**src/rtl/reorder_buffer.sv**
```systemverilog
// rtl/reorder_buffer.sv - in-order retirement queue with CDB completion and jump-triggered flush
module reorder_buffer #(
    parameter int DEPTH = 16,
    parameter int XLEN  = 32,
    parameter int RRN_W = 6
) (
    input  logic                       clk,
    input  logic                       reset_n,
    input  logic                       alloc_valid,
    output logic                       alloc_ready,
    input  logic [XLEN-1:0]            alloc_address,
    input  logic [RRN_W-1:0]           alloc_arn,
    input  logic [RRN_W-1:0]           alloc_rrn,
    input  logic                       alloc_tag,
    input  logic                       alloc_ignore,
    input  logic                       cdb_valid,
    input  logic [RRN_W-1:0]           cdb_rrn,
    input  logic [XLEN-1:0]            cdb_data,
    input  logic                       cdb_jump,
    input  logic [XLEN-1:0]            cdb_jump_address,
    output logic                       commit_valid,
    input  logic                       commit_ready,
    output logic [RRN_W-1:0]           commit_arn,
    output logic [RRN_W-1:0]           commit_rrn,
    output logic [XLEN-1:0]            commit_data,
    output logic                       commit_tag,
    output logic                       flush_valid,
    output logic [XLEN-1:0]            flush_address,
    output logic [$clog2(DEPTH):0]     count
);
    localparam int PW = $clog2(DEPTH);
    localparam int CW = PW + 1;

    typedef struct packed {
        logic [XLEN-1:0]  address;
        logic [RRN_W-1:0] arn;
        logic [RRN_W-1:0] rrn;
        logic             tag;
        logic             ignore;
        logic             finished;
        logic             jump;
        logic [XLEN-1:0]  jump_address;
        logic [XLEN-1:0]  data;
    } rob_record_t;

    rob_record_t      rob [DEPTH];
    logic [DEPTH-1:0] valid;
    logic [PW-1:0]    head;
    logic [PW-1:0]    tail;

    logic full;
    logic head_done;
    logic pop;
    logic flush_now;
    logic alloc_fire;

    assign full         = (count == CW'(DEPTH));
    assign alloc_ready  = !full && !flush_valid;
    assign alloc_fire   = alloc_valid && alloc_ready;
    assign head_done    = valid[head] && rob[head].finished;
    assign commit_valid = head_done && !rob[head].ignore;
    assign pop          = (commit_valid && commit_ready) || (head_done && rob[head].ignore);
    assign flush_now    = pop && rob[head].jump;

    assign commit_arn  = rob[head].arn;
    assign commit_rrn  = rob[head].rrn;
    assign commit_data = rob[head].data;
    assign commit_tag  = rob[head].tag;

    // Record payload needs no reset: the valid bits alone decide liveness.
    always_ff @(posedge clk) begin
        if (cdb_valid && !flush_valid && !flush_now) begin
            for (int i = 0; i < DEPTH; i++) begin
                if (valid[i] && rob[i].rrn == cdb_rrn) begin
                    rob[i].finished     <= 1'b1;
                    rob[i].data         <= cdb_data;
                    rob[i].jump         <= cdb_jump;
                    rob[i].jump_address <= cdb_jump_address;
                end
            end
        end
        if (alloc_fire && !flush_now) begin
            rob[tail] <= '{address: alloc_address, arn: alloc_arn, rrn: alloc_rrn,
                           tag: alloc_tag, ignore: alloc_ignore, default: '0};
        end
    end

    always_ff @(posedge clk or negedge reset_n) begin
        if (!reset_n) begin
            valid         <= '0;
            head          <= '0;
            tail          <= '0;
            count         <= '0;
            flush_valid   <= 1'b0;
            flush_address <= '0;
        end else if (flush_now) begin
            valid         <= '0;
            head          <= '0;
            tail          <= '0;
            count         <= '0;
            flush_valid   <= 1'b1;
            flush_address <= rob[head].jump_address;
        end else begin
            flush_valid <= 1'b0;
            // A pop frees head while an alloc fills tail; they never alias since count is 1..DEPTH-1.
            if (alloc_fire) begin
                valid[tail] <= 1'b1;
                tail        <= tail + 1'b1;
            end
            if (pop) begin
                valid[head] <= 1'b0;
                head        <= head + 1'b1;
            end
            count <= count + CW'(alloc_fire) - CW'(pop);
        end
    end
endmodule

```
**config.mk**
```make
export PLATFORM = asap7
export DESIGN_NAME = reorder_buffer
export DESIGN_NICKNAME = d
export VERILOG_FILES = /design/src/rtl/reorder_buffer.sv
export SDC_FILE = /design/constraint.sdc
export NUM_CORES = 2
export LEC_CHECK = 0
export BUFFER_PORTS_ARGS = -buffer_cell BUFx2_ASAP7_75t_R
export CORE_ASPECT_RATIO = 1.1
export CORE_MARGIN = 0.5
export CORE_UTILIZATION = 29
export CORNER = BC
export CTS_BUF_LIST = BUFx2_ASAP7_75t_R BUFx4_ASAP7_75t_R BUFx8_ASAP7_75t_R
export DETAILED_ROUTE_END_ITERATION = 10
export MAX_ROUTING_LAYER = M5
export SYNTH_ARGS = -nofsm -noshare
export SYNTH_HDL_FRONTEND = slang
export SYNTH_SLANG_ARGS = --single-unit
```
**constraint.sdc**
```tcl
# times in ps, capacitances in fF
create_clock -name clk -period 1090 [get_ports clk]
set_input_delay 163.5 -clock clk [delete_from_list [all_inputs] [get_ports clk]]
set_output_delay 163.5 -clock clk [all_outputs]
set_load 2 [all_outputs]
```
==> metrics.txt <==
number of synthesized register bits=1,342; Final Skew=10.75 ps; worst stage delay on the critical path=69 ps; Worst Setup Start Kind=flip-flop; Slew Limit Headroom=-39.55%; count of cells along the worst register-to-register path=10; post-route clock period utilization=73.90%; shortest period the worst path allows=805.5 ps; Max Fclk=1241 MHz; Final GP Congestion=0.6056; routed wire length=26,340 um; reg-to-reg setup timing slack=422 ps; count of port buffers added during placement=174; Inserted Clock Buffers=166; Non-Filler Cell Area, Final=993.5 sq um; global route overflow=0; post-DR vias/cell=8.626; total of warnings raised by yosys=1; depth of the worst hold-timing path=1; Hold Crit Class=flip-flop to flip-flop; unrepaired setup endpoints after global routing=no; 1st-pass router iterations=4; share of the synthesized area in the top cell type=38.44%; vias after detailed routing=69,770; site row count=224; number of primary I/O pins=207; CTS hold repair buffers=0; number of filler instances in the final layout=14,450; total count of max-transition violations in the final report=160; Worst EP arrival=642 ps; crit-path leading delay family=buffers and inverters; list of cells traversed by the critical path=BUFx6f -> BUFx6f -> BUFx6f -> OA211x2 -> OA21x2 -> AO21x1 -> AO21x1 -> BUFx2; CP Data Required Time=927 ps; Placeable Area=3335 sq um; synthesis-to-layout area growth=2.311%; worst reg2reg path startpoint=head[1]; synthesized area per cell=0.1280 sq um; biggest area contributors in the synthesized netlist=DFFHQNx1 (38%), OA211x2 (20%), NAND2x1 (15%); number of design-rule violations left by the first detailed-router iteration=1,798; vias in the first global route=60,750; antenna diode instance count=0; sort of element at the end of the critical path=primary output; status=finished with violations; pin slew with the least headroom to its limit=446.6 ps; number of nets in the final layout=7,422; critical path buffer and inverter count=4; Layout Utilization=29.80%; clock tree from TritonCTS=done; cell type contributing the most total cell area after synthesis=DFFHQNx1; wire length of the first global-routing pass=37,710 um; Max stage delay cell, worst path=BUFx6f; asr flop ratio synth=4.620%; logic depth of the worst path, buffers included=8; kind of critical path=flip-flop to primary output; post-detailed-route wirelength per cell=3.257 um; total number of clock tree sinks=1,342; proportion of synthesized chip area in sequential cells=40.86%; count of unresolved DRC violations after routing=0; VDD IR max=4.685 mV; die span in x=56.17 um; Max Cap Viol=0; number of standard cells after synthesis=7,589; dominant synthesized flop cell=DFFHQNx1; count of distinct cell types in the synthesized netlist=40; leakage power total=607.9 nW; total count of hold-check failures in the final report=0; clock slew at the register clock pins of the worst setup and hold paths=12 ps; violated checks=max-slew violations; CTS root buffer=BUFx8; synthesized cell area=971.1 sq um; die footprint=3465 sq um; worst-path maximum fanout=118; Pwr per Cell Area=10,890 nW/um^2; post-CTS sizing=0; Post-Route Setup TNS=0 ps; Area after DPL=952.0 sq um; CTS H-tree lvls=4; Crit Reg-Reg Endpoint=rob[5][41]; clock tree buffer depth=4; most numerous cell in the Yosys netlist=NAND2x1; maximum number of pins on one net before global-route repair=180; final setup violation count=0; HPWL after detailed placement=14,100 um; total track usage=11.41%; Final ANT Viol Nets=0; Endpoint, Worst Hold=rob[11][65]; most frequent CP cell=BUFx6f; hold path start=rob[11][65]; number of post-CTS setup repair buffers=0; top cell types by occurrence after synthesis=NAND2x1 (1,704), OA211x2 (1,645), DFFHQNx1 (1,280); initial core utilization=29.12%; die span in y=61.69 um; layout cell share with drive strength beyond 1=36.46%; insertion delay of the later-clocked pin in the worst-skew pair=94 ps
-- worst max-delay path by stage --
stage / startpoint / to / slack (ps)
5_1_grt: head[0] / commit_data[21] / 304
6_report: head[0] / commit_data[18] / 284
4_1_cts: head[1] / commit_valid / 366
2_1_floorplan: head[0] / commit_arn[4] / 640
3_3_place_gp: head[1] / rob[11][9] / 439
3_5_place_dp: head[1] / rob[11][43] / 439
-- layout by cell type, fill, tap and decap left out, types with 3 or more instances in the layout --
cell type    count
AND3x1         114
INVx2           10
INVx1          747
INVx4            4
NOR2x1          33
TIEHIx1         62
BUFx8          200
OR2x2           51
OAI21x1         34
OA33x2           3
BUFx6f          25
OR3x1          442
AND2x2          31
DFFHQNx1      1280
NOR2x2           4
AO211x2         13
NAND2x1       1704
AO21x1         169
AOI21x1         15
BUFx3           58
INVx3            5
BUFx2          236
XNOR2x2         98
AOI221x1         5
BUFx4            3
DFFASRHQNx1     62
OR4x1           31
OA21x2         290
AO21x2           9
OA211x2       1645
OA22x2          11
-- through the flow --
step / hold slack (ps) / std cells / setup WS (ps) / total power [mW]
6_report: 36.67 / 8088 / 284.5 / 10.82
4_1_cts: 36.91 / 8087 / 365.9 / 10.75
5_1_grt: 37.83 / 8088 / 304.2 / 11.13
2_1_floorplan: 35.23 / 7650 / 639.9 / 8.512
3_3_place_gp: 36.35 / 7804 / 439.2 / 9.128
3_5_place_dp: 36.57 / 7804 / 438.7 / 9.173
-- per-layer routing --
| layer | wire length [um] | share of wire [%] | GRT usage [%] | vias up |
|---|---|---|---|---|
| M6 | 0 | 0 | - | 0 |
| M4 | 2771 | 11 | 2.246 | 455 |
| M2 | 10130 | 38 | 20.75 | 39580 |
| M5 | 861 | 3.3 | 1.938 | 0 |
| M3 | 12580 | 48 | 17.75 | 4506 |
| M7 | 0 | 0 | - | - |
| M1 | - | - | - | 25230 |
-- logic make-up after synthesis --
| logic type | after synthesis | synth area share (%) |
|---|---|---|
| AO/OA/AOI/OAI | 2202 | 25.76 |
| XOR/XNOR | 98 | 1.618 |
| adder cells (fa/ha/maj) | 1 | 0.02102 |
| buffers and inverters | 1529 | 9.881 |
| flip-flops | 1342 | 40.86 |
| other | 1 | 0.004504 |
| AND/OR/NAND/NOR | 2416 | 21.86 |
-- cell type report --
class	count	area [sq um]	area share (%)
multi-input cells	4717	478.5	48.16
flip-flops and latches	1342	396.8	39.93
clock buffers	265	39.82	4.008
inverters	752	33.02	3.324
repair buffers	258	21.72	2.187
well taps	674	19.65	1.978
tie cells	62	2.712	0.2730
clock inverters	18	1.385	0.1394
-- flip-flops by register name, indices dropped and copies added (netlist names) --
signal,flops
flush_address,32
flush_valid,1
count,5
valid,16
head,4
tail,4
rob,1280
-- report_power, final --
| part | internal, mW | total [mW] | switching [mW] |
|---|---|---|---|
| registers | 3.51 | 4.19 | 0.683 |
| logic | 2.85 | 5.02 | 2.17 |
| clock network | 0.910 | 1.61 | 0.699 |
| total | 7.27 | 10.8 | 3.55 |
No activity file was read; power rests on OpenSTA's default activity.
